File: src/rtl/input_debouncer_pkg.sv
// Shared definitions for the input debouncer and its synchronizer.
//   state_t          : debouncer FSM states
//   SYNC_STAGES_MIN  : lower bound on synchronizer depth
package input_debouncer_pkg;

  typedef enum logic {
    STATE_STABLE  = 1'b0,
    STATE_QUALIFY = 1'b1
  } state_t;

  localparam int unsigned SYNC_STAGES_MIN = 2;

endpackage

File: src/rtl/input_debouncer_if.sv
// Signal bundle between the debouncer and its user.
//   in, enable, filter_len : driven by master (raw line, freeze control, length L)
//   out, busy, glitch      : driven by slave (clean level, qualifying, abort pulse)
interface input_debouncer_if #(
  parameter int unsigned CNT_WIDTH = 8
);
  logic                 in;
  logic                 enable;
  logic [CNT_WIDTH-1:0] filter_len;
  logic                 out;
  logic                 busy;
  logic                 glitch;

  modport master (
    output in, enable, filter_len,
    input  out, busy, glitch
  );

  modport slave (
    input  in, enable, filter_len,
    output out, busy, glitch
  );
endinterface

File: src/rtl/input_debouncer_sync_chain.sv
// Multi-flop synchronizer for an asynchronous single-bit input.
//   clk  : destination clock
//   rst  : asynchronous active-high reset, loads RESET_VAL into every stage
//   i_d  : asynchronous input
//   o_q  : synchronized output (last stage)
module sync_chain
  import input_debouncer_pkg::*;
#(
  parameter int unsigned STAGES    = 2,
  parameter logic        RESET_VAL = 1'b0
) (
  input  logic clk,
  input  logic rst,
  input  logic i_d,
  output logic o_q
);

  // Depth below two would defeat metastability protection.
  localparam int unsigned DEPTH = (STAGES < SYNC_STAGES_MIN) ? SYNC_STAGES_MIN : STAGES;

  logic [DEPTH-1:0] r_sync;

  always_ff @(posedge clk or posedge rst) begin
    if (rst) begin
      r_sync <= {DEPTH{RESET_VAL}};
    end else begin
      r_sync <= {r_sync[DEPTH-2:0], i_d};
    end
  end

  assign o_q = r_sync[DEPTH-1];

endmodule

File: src/rtl/input_debouncer.sv
// Debounces one asynchronous line: synchronizes it, then only lets a new
// level through to `out` once it has been seen at the synchronizer output
// for filter_len+1 consecutive enabled cycles.
//   clk, reset        : clock and asynchronous active-high reset
//   dbif.in           : raw asynchronous line
//   dbif.enable       : low freezes `out` (and aborts any pending qualification)
//   dbif.filter_len   : qualification length L, compared live each cycle
//   dbif.out          : debounced registered level
//   dbif.busy         : registered, high while a transition is being qualified
//   dbif.glitch       : one-cycle pulse when a candidate transition is aborted
module input_debouncer
  import input_debouncer_pkg::*;
#(
  parameter int unsigned SYNC_STAGES = 2,
  parameter int unsigned CNT_WIDTH   = 8,
  parameter logic        RESET_LEVEL = 1'b0
) (
  input  logic               clk,
  input  logic               reset,
  input_debouncer_if.slave   dbif
);

  logic                 w_s;
  state_t               r_state, w_state_nxt;
  logic [CNT_WIDTH-1:0] r_cnt, w_cnt_nxt;
  logic                 r_out, w_out_nxt;
  logic                 r_busy;
  logic                 r_glitch, w_glitch_nxt;

  sync_chain #(
    .STAGES    (SYNC_STAGES),
    .RESET_VAL (RESET_LEVEL)
  ) u_sync (
    .clk (clk),
    .rst (reset),
    .i_d (dbif.in),
    .o_q (w_s)
  );

  always_ff @(posedge clk or posedge reset) begin
    if (reset) begin
      r_state  <= STATE_STABLE;
      r_cnt    <= '0;
      r_out    <= RESET_LEVEL;
      r_busy   <= 1'b0;
      r_glitch <= 1'b0;
    end else begin
      r_state  <= w_state_nxt;
      r_cnt    <= w_cnt_nxt;
      r_out    <= w_out_nxt;
      // Registered from the next state so busy tracks the state register exactly.
      r_busy   <= (w_state_nxt == STATE_QUALIFY);
      r_glitch <= w_glitch_nxt;
    end
  end

  always_comb begin
    w_state_nxt  = r_state;
    w_cnt_nxt    = r_cnt;
    w_out_nxt    = r_out;
    w_glitch_nxt = 1'b0;
    unique case (r_state)
      STATE_STABLE: begin
        if (dbif.enable && (w_s != r_out)) begin
          if (dbif.filter_len == '0) begin
            w_out_nxt = w_s;
          end else begin
            w_state_nxt = STATE_QUALIFY;
            w_cnt_nxt   = CNT_WIDTH'(1);
          end
        end
      end
      STATE_QUALIFY: begin
        if (!dbif.enable) begin
          w_state_nxt = STATE_STABLE;
          w_cnt_nxt   = '0;
        end else if (w_s == r_out) begin
          w_state_nxt  = STATE_STABLE;
          w_cnt_nxt    = '0;
          w_glitch_nxt = 1'b1;
        end else if (r_cnt >= dbif.filter_len) begin
          // >= lets a lowered filter_len complete immediately; counter stays <= L.
          w_out_nxt   = w_s;
          w_state_nxt = STATE_STABLE;
          w_cnt_nxt   = '0;
        end else begin
          w_cnt_nxt = r_cnt + CNT_WIDTH'(1);
        end
      end
      default: begin
        w_state_nxt = STATE_STABLE;
        w_cnt_nxt   = '0;
      end
    endcase
  end

  assign dbif.out    = r_out;
  assign dbif.busy   = r_busy;
  assign dbif.glitch = r_glitch;

endmodule

File: src/flat_wrapper.sv
// flat-port wrapper written by rule: the top's interface ports become plain ports
module input_debouncer_flat import input_debouncer_pkg::*;
#(
  parameter int unsigned SYNC_STAGES = 2,
  parameter int unsigned CNT_WIDTH   = 8,
  parameter logic        RESET_LEVEL = 1'b0
)
  (clk, reset, dbif_in, dbif_enable, dbif_filter_len, dbif_out, dbif_busy, dbif_glitch);
  input_debouncer_if #(.CNT_WIDTH(CNT_WIDTH)) dbif_i ();
  input  logic clk;
  input  logic reset;
  input wire logic [$bits(dbif_i.in)-1:0] dbif_in;
  input wire logic [$bits(dbif_i.enable)-1:0] dbif_enable;
  input wire logic [$bits(dbif_i.filter_len)-1:0] dbif_filter_len;
  output wire logic [$bits(dbif_i.out)-1:0] dbif_out;
  output wire logic [$bits(dbif_i.busy)-1:0] dbif_busy;
  output wire logic [$bits(dbif_i.glitch)-1:0] dbif_glitch;
  assign dbif_i.in = dbif_in;
  assign dbif_i.enable = dbif_enable;
  assign dbif_i.filter_len = dbif_filter_len;
  assign dbif_out = dbif_i.out;
  assign dbif_busy = dbif_i.busy;
  assign dbif_glitch = dbif_i.glitch;
  input_debouncer #(.SYNC_STAGES(SYNC_STAGES), .CNT_WIDTH(CNT_WIDTH), .RESET_LEVEL(RESET_LEVEL)) u_core (.clk(clk), .reset(reset), .dbif(dbif_i));
endmodule
File: config.mk
export PLATFORM = asap7
export DESIGN_NAME = input_debouncer_flat
export DESIGN_NICKNAME = d
export VERILOG_FILES = /design/src/rtl/input_debouncer_pkg.sv /design/src/rtl/input_debouncer_if.sv /design/src/rtl/input_debouncer_sync_chain.sv /design/src/rtl/input_debouncer.sv /design/src/flat_wrapper.sv
export SDC_FILE = /design/constraint.sdc
export NUM_CORES = 1
export LEC_CHECK = 0
export ABC_AREA = 1
export ABC_CLOCK_PERIOD_IN_PS = 430
export BUFFER_PORTS_ARGS = -buffer_cell BUFx2_ASAP7_75t_R
export CAP_MARGIN = 20
export CORE_MARGIN = 0.5
export CORE_UTILIZATION = 62
export CORNER = BC
export CTS_CLUSTER_DIAMETER = 50
export DETAILED_ROUTE_END_ITERATION = 7
export PLACE_DENSITY = 0.87
export SLEW_MARGIN = 10
export SYNTH_ARGS = -nofsm -noshare
export SYNTH_HDL_FRONTEND = slang
export SYNTH_HIERARCHICAL = 1
export SYNTH_MINIMUM_KEEP_SIZE = 0
export SYNTH_SLANG_ARGS = --single-unit
File: constraint.sdc
# times in ps, capacitances in fF
create_clock -name clk -period 430 [get_ports clk]
set_input_delay 21.5 -clock clk [delete_from_list [all_inputs] [get_ports clk]]
set_output_delay 21.5 -clock clk [all_outputs]
set_load 2 [all_outputs]
== After elaboration in Yosys (flattened, before gate mapping) ==
Cells that the tools add are included.
Word-level totals
  logic and storage cells: 41
  bits of input ports: 12
  output and inout port bits: 3
  register bits after elaboration: 13
Operators by class
  magnitude comparators: 1
  bitwise logic cells: 1
  muxes and demuxes: 21
  $add $sub $neg: 1
  reductions and logical operators: 4
  equality and inequality tests: 8
Operators with widths (number)
  $mux 8: 5
  $pmux 8 s2: 1
  $mux 1: 13
  $add 8x1->8 const B: 1
  $ge 8x8->1: 1
  $logic_not 8->1: 1
  $ne 2x2->1 const B: 4
  $reduce_and 5->1: 1
  $ne 2x1->1 const B: 2
  $pmux 1 s2: 2
  $reduce_and 2->1: 1
  $eq 1x1->1: 1
  $logic_and 1x1->1: 1
  $ne 1x1->1: 1
  $not 1->1: 1

== Longest topological paths before layout ==
Gate-level depths: netlist of the first run.
  depth in word-level cells: 5
  mapped depth: 8
  gate-level depth less buffers: 8

== Modules after synthesis ==
Netlist of the first run, hierarchy kept.
By module, submodules not included
  input_debouncer: sequential area each 4.170 um^2, area an instance 14.813 um^2, times used 1, cells an instance 120
  sync_chain: sequential area each 0.758 um^2, area an instance 1.021 um^2, times used 1, cells an instance 6

== Worst setup path after synthesis of the first run ==
No wires, ideal clock.
  path type: register -> register
  from: reg u_core.r_cnt[0]
  to: reg u_core.r_cnt[7]
  buffers on the path: 0
  stages on the path, launching flop included: 8
  library setup time: 15.2 ps
  clock period less this slack: 170.4 ps
  data arrival time: 155.1 ps
  setup slack: 259.6 ps
  cell sequence: DFFASRHQNx1 NOR2x2 NAND2x1 NOR2x1 NAND2x1 NOR2x1 XOR2x2 OAI21x1
On the way
  word-level cells in the longest chain between the ends: 5
  elaborated cells on any way between the ends: 6
  classes of those cells: add/sub: 1; order compare: 1; mux: 4
RTL lines
  start, declared: RTL line input_debouncer.sv:25  | logic [CNT_WIDTH-1:0] r_cnt, w_cnt_nxt;
  start signal, assigned: RTL line input_debouncer.sv:49  | r_cnt <= w_cnt_nxt;
  $add 8x1->8 or $ge 8x8->1 (tied branches): RTL line input_debouncer.sv:87, input_debouncer.sv:81
  $mux 8 *: RTL line input_debouncer.sv:81  | end else if (r_cnt >= dbif.filter_len) begin
  $mux 8 *: RTL line input_debouncer.sv:77  | end else if (w_s == r_out) begin
  $mux 8 *: RTL line input_debouncer.sv:74  | if (!dbif.enable) begin
  $pmux 8 s2 *: RTL line input_debouncer.sv:62  | unique case (r_state)
Every way passes the cells marked *; elsewhere a longest branch is shown, timed or not.
A chain may end at the register's enable or synchronous reset.

== Worst setup path in the final report of the first run ==
  from: reg u_core.r_cnt[1]
  to: reg u_core.r_cnt[7]
The elaborated chain is that of the path after synthesis.

==> flow_summary.ini, run 1 <==
[power]
cellPowerDensity_mw_per_mm2 = 9062
swShare_pct = 47.29
p_seq_share_pct = 33.0
power.switching_uw = 80.29
intPower_uw = 89.47
clock_power_share_pct = 16.2
p_comb_share_pct = 50.8
irDropWorstVdd_mv = 4.378
leakage_uw = 0.009549

[clock_tree]
worstSkewPairLatency_ps = 31
ctsHtreeMaxLevel = 1
postCtsSetupBuffers = 0
numCtsBuffers = 3
clock-sinks = 13
clk_pin_slew_ps = 18
root_buffer = BUFx2
cts_buffer_depth = 2
cts_tree = done

[setup_path]
worstSetupPathType = reg -> reg
critPathRequiredTime_ps = 447
start_kind = flop
r2r_end = u_core/r_cnt[7]
crit_chain = NOR2x2 -> NAND2x1 -> NOR2x1 -> NAND2x1 -> NOR2x1 -> XOR2x2 -> OAI21x1
worstRegToRegCells = 7
critPathMaxStageDelay_ps = 68
crit_fanout = 6
setup.worst_path.end_class = flop
r2r_slack_ps = 241
crit_arrival_ps = 207
r2r_start = u_core/r_cnt[1]
cp_slowest_cell = DFFASRHQNx1

[detailed_routing]
routed_wl_um = 245
wl_m4_um = 15
avgRoutedWirePerCell_um = 1.269
dr_total_vias = 1047
drt-initial-drc-count = 25
drcViolationCount = 0
dr.pass1.iters = 2
via_per_inst = 5.425
m3RoutedLength_um = 135
m2_length_um = 88
ant_nets = 0

[final_layout]
nFillCells = 124
nNetsFinal = 170
drive_above_1_share_pct = 29.30
layout_common_cells = 22 x BUFx2, 22 x INVx1, 22 x NAND2x1
antenna_cells = 0
syn_to_final_growth_pct = 18.32

[placed_design]
place_ws_ps = 244.5
place_congestion = 0.4973
dp_hpwl_um = 203.6
port_buffers = 14

[sta]
fin_crit_sh_pct = 43.98
min_period_ps = 189.1
rsz0062_at_grt = false
report.final.slew_viol_count = 0
fmax_mhz = 5288
tns_ps = 0
tightest_slew_ps = 71.20
slew_headroom_pct = 77.75
finalHoldViolCount = 0
finalSetupViolCount = 0
setup_slack_ps = 240.9
clock_skew_ps = 1.973

[synthesis]
syn_inst = 126
ys_types = 21
synth_top_area_share_pct = 31.12
synth_area_leader_cell = DFFASRHQNx1
yosysSeqAreaShare_pct = 31.12
syn-cell-area_um2 = 15.83
ys.warnings.count = 34
ys_ff_latch = 13
ys_top_cells_by_area = DFFASRHQNx1 31%, NAND2x1 12%, OAI21x1 10%, XOR2x2 9.1%, NOR2x1 7.7%
syn_area_per_cell_um2 = 0.1257

[floorplanning]
rows = 18
coreArea_um2 = 24.14
die_h_um = 6.053
initial_utilization_pct = 65.58
design.portCount = 15
die_width_um = 6.053
dieArea_um2 = 36.64

[run_status]
status = finished clean

[grt]
grt_pass1_wl_um = 424
grt_pass1_vias = 1077
grt_max_degree = 12
grt-ovfl-total = 0
grt_usage_pct = 9.456

[worst_hold_path]
min_delay_path_depth = 2
hold_class = in -> reg
hold_start = dbif_enable
hold_end = u_core/dbif.glitch

[flow_run]
maxCapViolations = 0
==> stage by stage <==
step | power [uW] | hold slack [ps] | instances | utilization (%) | instance area, um2
4_1_cts | 169.7 | 1.571 | 193 | 77.60 | 18.74
2_1_floorplan | 130.4 | 7.175 | 137 | - | 16.32
3_5_place_dp | 142.3 | 21.72 | 185 | 75.18 | 18.15
6_report | 169.8 | 1.272 | 193 | 77.60 | 18.74
3_3_place_gp | 139.7 | 21.54 | 185 | 75.18 | 18.15
5_1_grt | 175.6 | 0.7997 | 193 | 77.60 | 18.74
==> per-layer routing <==
metal  global-route usage, %  vias up  share of wire, %
M4                     1.916       12               6.1
M5                     2.589        0               2.0
M6                         0        0                 0
M3                     21.19       44                55
M1                         -      425                 -
M7                         0        -                 0
M2                     20.25      566                36
==> how the worst max path moves through the flow <==
stage / startpoint / endpoint / cells after the start
6_report: u_core/r_cnt[1] / u_core/r_cnt[7] / 7
5_1_grt: u_core/r_cnt[1] / u_core/r_cnt[7] / 7
4_1_cts: u_core/r_cnt[1] / u_core/r_cnt[7] / 7
3_5_place_dp: u_core/r_cnt[1] / u_core/r_cnt[7] / 7
3_3_place_gp: u_core/r_cnt[1] / u_core/r_cnt[7] / 7
2_1_floorplan: u_core/r_cnt[0] / u_core/r_cnt[7] / 7
==> synth_stat cells, drive strengths merged <==
library cell,number
XNOR2,5
OAI22,1
TIEHI,2
NAND2,25
AOI22,1
INV,26
AND2,1
DFFASRHQN,13
OAI21,14
NAND3,1
XOR2,9
NOR2,16
BUF,2
AND3,3
AO21,1
AOI21,6
==> critical path: cells and delay by family, from the launching register on <==
family / cells / cell delay, ps
compound gates: 1 / 9
xor+xnor: 1 / 23
flops: 1 / 68
simple gates: 5 / 76
==> cell families after synthesis <==
kind of cell / after synthesis / synth area share, %
xor gates and xnor gates: 14 / 14.18
and+or+nand+nor: 46 / 27.72
buffers and inverters: 28 / 9.300
other: 2 / 0.5525
AOI/OAI and AO/OA: 23 / 17.13
DFF: 13 / 31.12
==> power by group through the flow <==
stage | combinational [uW] | sequential, uW | clock [uW]
floorplan | 78.7 | 51.7 | 0
global placement | 83.2 | 56.4 | 0
detailed placement | 85.3 | 57.0 | 0
CTS | 86.2 | 56.0 | 27.5
global route | 90.4 | 56.5 | 28.7
finish | 86.2 | 56.0 | 27.5
==> state kept, by name (all words and copies together), names as in the netlist <==
signal                count
u_core/dbif.busy          1
u_core/dbif.glitch        1
u_core/dbif.out           1
u_core/r_cnt              8
u_core/u_sync/r_sync      2
==> final cells by class <==
type	count	area [um2]	area share [%]
Tie cell	13	0.5686	3.035
Clock buffer	4	0.2916	1.556
Sequential cell	13	4.928	26.30
Multi-Input combinational cell	83	9.346	49.88
Inverter	26	1.239	6.615
Timing Repair Buffer	18	1.312	7.004
Tap cell	36	1.050	5.603
==> timing repair <==
action | CTS | global route
endpoints found under the hold margin | 3 | 0
endpoints found under the setup margin | 0 | 0
hold buffers | 4 | 0
resized for setup | 0 | 0
(Power assumes the default switching activity.)
==> inputs of run 2 (changes only) <==
Settings changed: ABC_AREA 1 to 0, ABC_CLOCK_PERIOD_IN_PS 430 to 160, CORE_UTILIZATION 62 to 51, PLACE_DENSITY 0.87 to 0.77.
Clock period 430 ps to 160 ps, I/O delays scaled along.
==> run 2 against run 1 <==
The run now ends with setup timing unresolved; synthesized cell count decreased by 21%; combinational power increased to 4.1 times the previous value; maximum frequency increased by 1.2%; largest cell class unchanged; via count increased by 9.5%; clock skew increased by 0.42 ps; global-route usage decreased by 0.21 points; first-iteration DRC count decreased by 72%; critical path depth decreased by 1.
==> flow_summary.ini, run 2 <==
[final_layout]
nNetsFinal = 172
reg_top3 = u_core/r_cnt (8), u_core/u_sync/r_sync (2)
syn_to_final_growth_pct = 39.40
layout_common_cells = 25 x BUFx2, 22 x BUFx3, 13 x OA21x2, 13 x DFFASRHQNx1, 13 x TIEHIx1
layout_commonest_cell = BUFx2
antenna_cells = 0
final_cell_area_um2 = 19.76
seq_area_um2 = 4.928
largest_register_ffs = 8
nFillCells = 137
regMostFlops = u_core/r_cnt
drive_above_1_share_pct = 60.38
multi_input_area_um2 = 7.975

[synthesis]
syn_area_per_cell_um2 = 0.1417
yosysSeqAreaShare_pct = 34.77
synth.most_common_cell = DFFASRHQNx1
ys_types = 30
synth_common_cells = 13 x DFFASRHQNx1, 12 x OA21x2, 11 x INVx1
syn-cell-area_um2 = 14.17
synth_area_leader_cell = DFFASRHQNx1
synth_top_area_share_pct = 34.77
ys_ff_latch = 13
ys_top_cells_by_area = DFFASRHQNx1 35%, OA21x2 8.6%, OA211x2 7.4%, XNOR2x2 5.7%, OA22x2 4.1%
synth_ff_type = DFFASRHQNx1
ys.warnings.count = 34
async_flop_share_pct = 100.0
syn_inst = 100

[sta]
slew_headroom_pct = 77.61
fmax_mhz = 5353
hold_ws_ps = 1.966
setup_slack_ps = -26.81
finalHoldViolCount = 0
report.final.slew_viol_count = 0
tightest_slew_ps = 71.65
min_period_ps = 186.8
clock_skew_ps = 2.397
finalSetupViolCount = 10
rsz0062_at_grt = true
fin_crit_sh_pct = 116.8
tns_ps = -212.8

[setup_path]
crit_arrival_ps = 205
cp_slowest_cell = DFFASRHQNx1
critPathRequiredTime_ps = 178
setup.worst_path.end_class = flop
worstSetupPathType = reg -> reg
critPathMaxStageDelay_ps = 48
crit_top_cell = OA211x2
crit_fanout = 7
start_kind = flop
crit_chain = INVx3 -> XNOR2x1 -> OA211x2 -> OA211x2 -> XNOR2x2 -> OA21x2

[detailed_routing]
drt-initial-drc-count = 7
ant_nets = 0
dr.pass1.iters = 3
avgRoutedWirePerCell_um = 1.416
via_per_inst = 5.817
dr_total_vias = 1146
routed_wl_um = 279
drcViolationCount = 0

[clock_tree]
cts_buffer_depth = 2
numCtsBuffers = 3
ctsHtreeMaxLevel = 1
root_buffer = BUFx2
worstSkewPairLatency_ps = 31
cts_tree = done
clock-sinks = 13
clk_pin_slew_ps = 19

[floorplanning]
die_h_um = 6.271
design.portCount = 15
dieArea_um2 = 39.33
initial_utilization_pct = 53.29
die_width_um = 6.271
coreArea_um2 = 26.59
rows = 19

[placed_design]
place_area_um2 = 18.47
port_buffers = 14
place_congestion = 0.4827
dp_hpwl_um = 218.2

[power]
leakage_uw = 0.01176
irDropWorstVdd_mv = 14.02
cellPowerDensity_mw_per_mm2 = 30950

[grt]
grt_max_degree = 12
grt_pass1_vias = 1179
grt-ovfl-total = 0
grt_pass1_wl_um = 465
grt_usage_pct = 9.247

[run_status]
violations = setup timing
status = finished with violations

[worst_hold_path]
hold_class = in -> async

[flow_run]
maxCapViolations = 0
[run 2: worst max-delay path: cells and delay by family, from the launching register on]
family | cells | cell delay, ps
flip-flops | 1 | 48
XOR/XNOR | 2 | 38
AO/OA/AOI/OAI | 3 | 78
buffers and inverters | 1 | 8
[run 2: path summary, 6_finish.rpt]
check / cells after the start / end / start / slack [ps]
max: 6 / u_core/r_cnt[5] / u_core/u_sync/r_sync[1] / -27
min in group clk: 4 / u_core/u_sync/r_sync[0] / dbif_in / 9
max reg2reg: 6 / u_core/r_cnt[5] / u_core/u_sync/r_sync[1] / -27
max in group asynchronous: 5 / u_core/u_sync/r_sync[1] / reset / 137
min reg2reg: 1 / u_core/u_sync/r_sync[1] / u_core/u_sync/r_sync[0] / 36
min: 3 / u_core/dbif.glitch / reset / 2
[run 2: kinds of logic (layout without fill, tap and decap cells)]
group                  Yosys count  after routing  share of synthesized area (%)
AND/OR/NAND/NOR                 21             21                          15.12
AO/OA/AOI/OAI                   34             35                          27.67
buffers and inverters           19             66                          9.053
other                            2             13                         0.6173
flip-flops                      13             13                          34.77
XOR/XNOR                        11             11                          12.76
[run 2: what timing repair did]
action	4_1_cts	5_1_grt
setup buffers	1	0
endpoints found under the hold margin	15	1
resized for setup	2	0
endpoints found under the setup margin	10	10
pin swaps	13	3
hold buffers	7	1
gates cloned	1	0
[run 2: layer usage]
layer / part of all wire [%] / GRT usage [%] / wire, um
M6: 0 / 0 / 0
M3: 58 / 22.13 / 163
M7: 0 / 0 / 0
M5: 2.2 / 2.338 / 6
M2: 32 / 17.54 / 88
M4: 7.5 / 2.479 / 21
[run 2: report_power, final]
group          internal, uW  leakage, uW  switching [uW]
clock network          67.2     0.000359            43.4
registers               127      0.00139            20.6
logic                   191       0.0100             163
[run 2: stage by stage]
step / util, % / setup slack (ps) / total power (uW) / instances
after CTS: 74.01 / -26.64 / 610.1 / 196
final: 74.29 / -26.81 / 611.5 / 197
after global placement: 69.46 / -18.91 / 481.1 / 183
after detailed placement: 69.46 / -22.33 / 486.0 / 183
after floorplan: - / -24.91 / 388.5 / 111
after global routing: 74.29 / -30.45 / 628.4 / 197
[run 2: layout make-up]
cell class / instances / area share (%)
repair buffers: 47 / 20.07
flip-flops and latches: 13 / 24.94
inverters: 15 / 3.838
well taps: 38 / 5.609
clock buffers: 4 / 2.288
multi-input cells: 67 / 40.37
tie cells: 13 / 2.878
==> inputs of run 3 (changes only) <==
Settings changed: CORE_UTILIZATION 51 to 50, SYNTH_HIERARCHICAL 1 to unset, SYNTH_MINIMUM_KEEP_SIZE 0 to unset.
==> run 3 against run 2 <==
The flow still finishes with violations (setup timing); global-route usage rose by 0.21 points; cell count decreased by 5.6%; routed wire length decreased by 13%; power down 14%; maximum frequency is 0.80% higher; area after synthesis is 11% lower; sequential cell count stayed put; via count down 8.9%; clock skew decreased by 0.59 ps.
==> flow_summary.ini, run 3 <==
[detailed_routing]
drt-initial-drc-count = 11
dr.pass1.iters = 2
drcViolationCount = 0
via_per_inst = 5.613
routed_wl_um = 243
ant_nets = 0
avgRoutedWirePerCell_um = 1.306
dr_total_vias = 1044

[clock_tree]
cts_buffer_depth = 2
worstSkewPairLatency_ps = 30
numCtsBuffers = 3
root_buffer = BUFx2
cts_tree = done
clock-sinks = 13
ctsHtreeMaxLevel = 1
cts_resized = 0
clk_pin_slew_ps = 17

[run_status]
status = finished with violations
violations = setup timing

[setup_path]
start_kind = flop
critPathTopFamily = compound AO/OA/AOI/OAI gates
critPathRequiredTime_ps = 178
cp_num_buf_inv = 0
crit_chain = XOR2x2 -> OA211x2 -> OA211x2 -> XNOR2x2 -> OA21x2
worstSetupPathType = reg -> reg
crit_top_cell = OA211x2
crit_arrival_ps = 203
critPathMaxStageDelay_ps = 46
crit_fanout = 7
cp_slowest_cell = DFFASRHQNx1
setup.worst_path.end_class = flop

[power]
p_comb_share_pct = 60.1
p_seq_share_pct = 26.2
intPower_uw = 331.5
swShare_pct = 37.14
clock_power_share_pct = 13.6
cellPowerDensity_mw_per_mm2 = 29210
power.switching_uw = 195.8
leakage_uw = 0.01116
irDropWorstVdd_mv = 14.50

[floorplanning]
design.portCount = 15
coreArea_um2 = 24.14
die_width_um = 6.013
initial_utilization_pct = 52.05
die_h_um = 6.013
dieArea_um2 = 36.16
rows = 18

[sta]
finalHoldViolCount = 0
rsz0062_at_grt = true
slew_headroom_pct = 75.18
hold_ws_ps = 2.537
finalSetupViolCount = 10
fmax_mhz = 5396
fin_crit_sh_pct = 115.8
report.final.slew_viol_count = 0
tightest_slew_ps = 79.42
min_period_ps = 185.3
setup_slack_ps = -25.33
clock_skew_ps = 1.812

[synthesis]
synth_comb_area_leader = compound AO/OA/AOI/OAI gates
async_flop_share_pct = 100.0
ys_ff_latch = 13
synthSimpleGateAreaFrac_pct = 13.69
syn_area_per_cell_um2 = 0.1428
ys.warnings.count = 1
yosysSeqAreaShare_pct = 39.21
syn_inst = 88
ys_top_cells_by_area = DFFASRHQNx1 39%, OA211x2 8.4%, XNOR2x2 7.7%, OA21x2 5.7%, OAI21x1 4.6%
synth_top_area_share_pct = 39.21
synthXorXnorAreaFrac_pct = 10.21
syn-cell-area_um2 = 12.57
synth_ff_type = DFFASRHQNx1
synth_common_cells = 13 x DFFASRHQNx1, 12 x INVx1, 9 x OA211x2
synth_adder_area_share_pct = 2.088
synth_area_leader_cell = DFFASRHQNx1
synth_compound_area_share_pct = 26.45
synth.most_common_cell = DFFASRHQNx1
ys_types = 24

[final_layout]
fin_util_pct = 74.76
nNetsFinal = 163
multi_input_area_um2 = 6.590
nFillCells = 117
fin_cells = 186
seq_area_um2 = 4.928
layout_common_cells = 31 x BUFx3, 23 x BUFx2, 13 x DFFASRHQNx1, 13 x TIEHIx1, 12 x INVx1
regMostFlops = u_core.r_cnt
syn_to_final_growth_pct = 43.62
drive_above_1_share_pct = 58.00
reg_top3 = u_core.r_cnt (8), u_core.u_sync.r_sync (2)
largest_register_ffs = 8
antenna_cells = 0
layout_commonest_cell = BUFx3
final_cell_area_um2 = 18.05

[placed_design]
dp_hpwl_um = 194.6
place_ws_ps = -22.43
place_area_um2 = 17.22
dp_cells = 175
port_buffers = 14
place_congestion = 0.4784

[grt]
grt_pass1_vias = 1047
grt_usage_pct = 9.460
grt_pass1_wl_um = 416
grt_max_degree = 14
grt-ovfl-total = 0

[flow_run]
maxCapViolations = 0

[worst_hold_path]
hold_class = in -> reg
-- run 3: changes by cell type after synthesis, sizes merged, moves of 2 or more --
| cell | change |
|---|---|
| OAI21 | +2 |
| NOR3 | -2 |
| OR3 | +2 |
| INV | -3 |
| MAJ | +2 |
| XNOR2 | -2 |
| AND4 | -2 |
| OR4 | -2 |
| OA22 | -2 |
| OA21 | -5 |
-- run 3: worst min-delay path: stages --
cell	delay [ps]
BUFx2	10
BUFx2	15
AND3x1	12
-- run 3: area by class of cell --
type	count	area share (%)
multi-input cells	58	36.51
flip-flops and latches	13	27.30
repair buffers	50	22.70
well taps	36	5.816
tie cells	13	3.150
inverters	12	2.908
clock buffers	4	1.616
-- run 3: power groups by stage --
stage               Clock (uW)  Sequential [uW]  Combinational (uW)
floorplan                    0              150                 200
global placement             0              140                 300
detailed placement           0              141                 304
CTS                       73.3              138                 308
global route              77.4              140                 329
finish                    71.9              138                 317
-- run 3: through the flow --
stage | setup TNS [ps] | total power, uW
after floorplan | -238.3 | 350.2
after global placement | -158.8 | 440.1
after detailed placement | -188.0 | 444.3
after CTS | -209.2 | 519.0
after global routing | -248.2 | 546.0
final | -212.3 | 527.3
-- run 3: cell families (layout without fill, tap and decap cells) --
kind of cell,after synthesis,in the layout
adders and majority gates,2,2
other,1,13
xor gates and xnor gates,8,8
AOI/OAI and AO/OA,29,29
DFF,13,13
and+or+nand+nor,19,19
buffers and inverters,16,66
-- run 3: path summary, 6_finish.rpt --
kind | startpoint | endpoint | slack, ps | cells after the start
setup reg to reg | u_core.dbif.out | u_core.r_cnt[4] | -25 | 5
setup / recovery | u_core.dbif.out | u_core.r_cnt[4] | -25 | 5
hold / removal | dbif_enable | u_core.dbif.glitch | 3 | 3
max in group asynchronous | reset | u_core.u_sync.r_sync[1] | 141 | 3
min in group asynchronous | reset | u_core.r_cnt[1] | 5 | 3
hold reg to reg | u_core.u_sync.r_sync[0] | u_core.u_sync.r_sync[1] | 33 | 1
-- run 3: what timing repair did --
action / CTS / global route
hold endpoints to repair: 15 / 0
endpoints found under the setup margin: 10 / 10
setup buffers: 1 / 1
hold buffers: 5 / 0
pin swaps: 2 / 2
-- run 3: layer usage --
| metal | up-vias | track usage, % | wire length [um] |
|---|---|---|---|
| M1 | 417 | - | - |
| M3 | 51 | 21.28 | 136 |
| M7 | - | 0 | 0 |
| M2 | 561 | 18.49 | 79 |
| M5 | 0 | 4.489 | 9 |
| M4 | 15 | 1.574 | 17 |
| M6 | 0 | 0 | 0 |
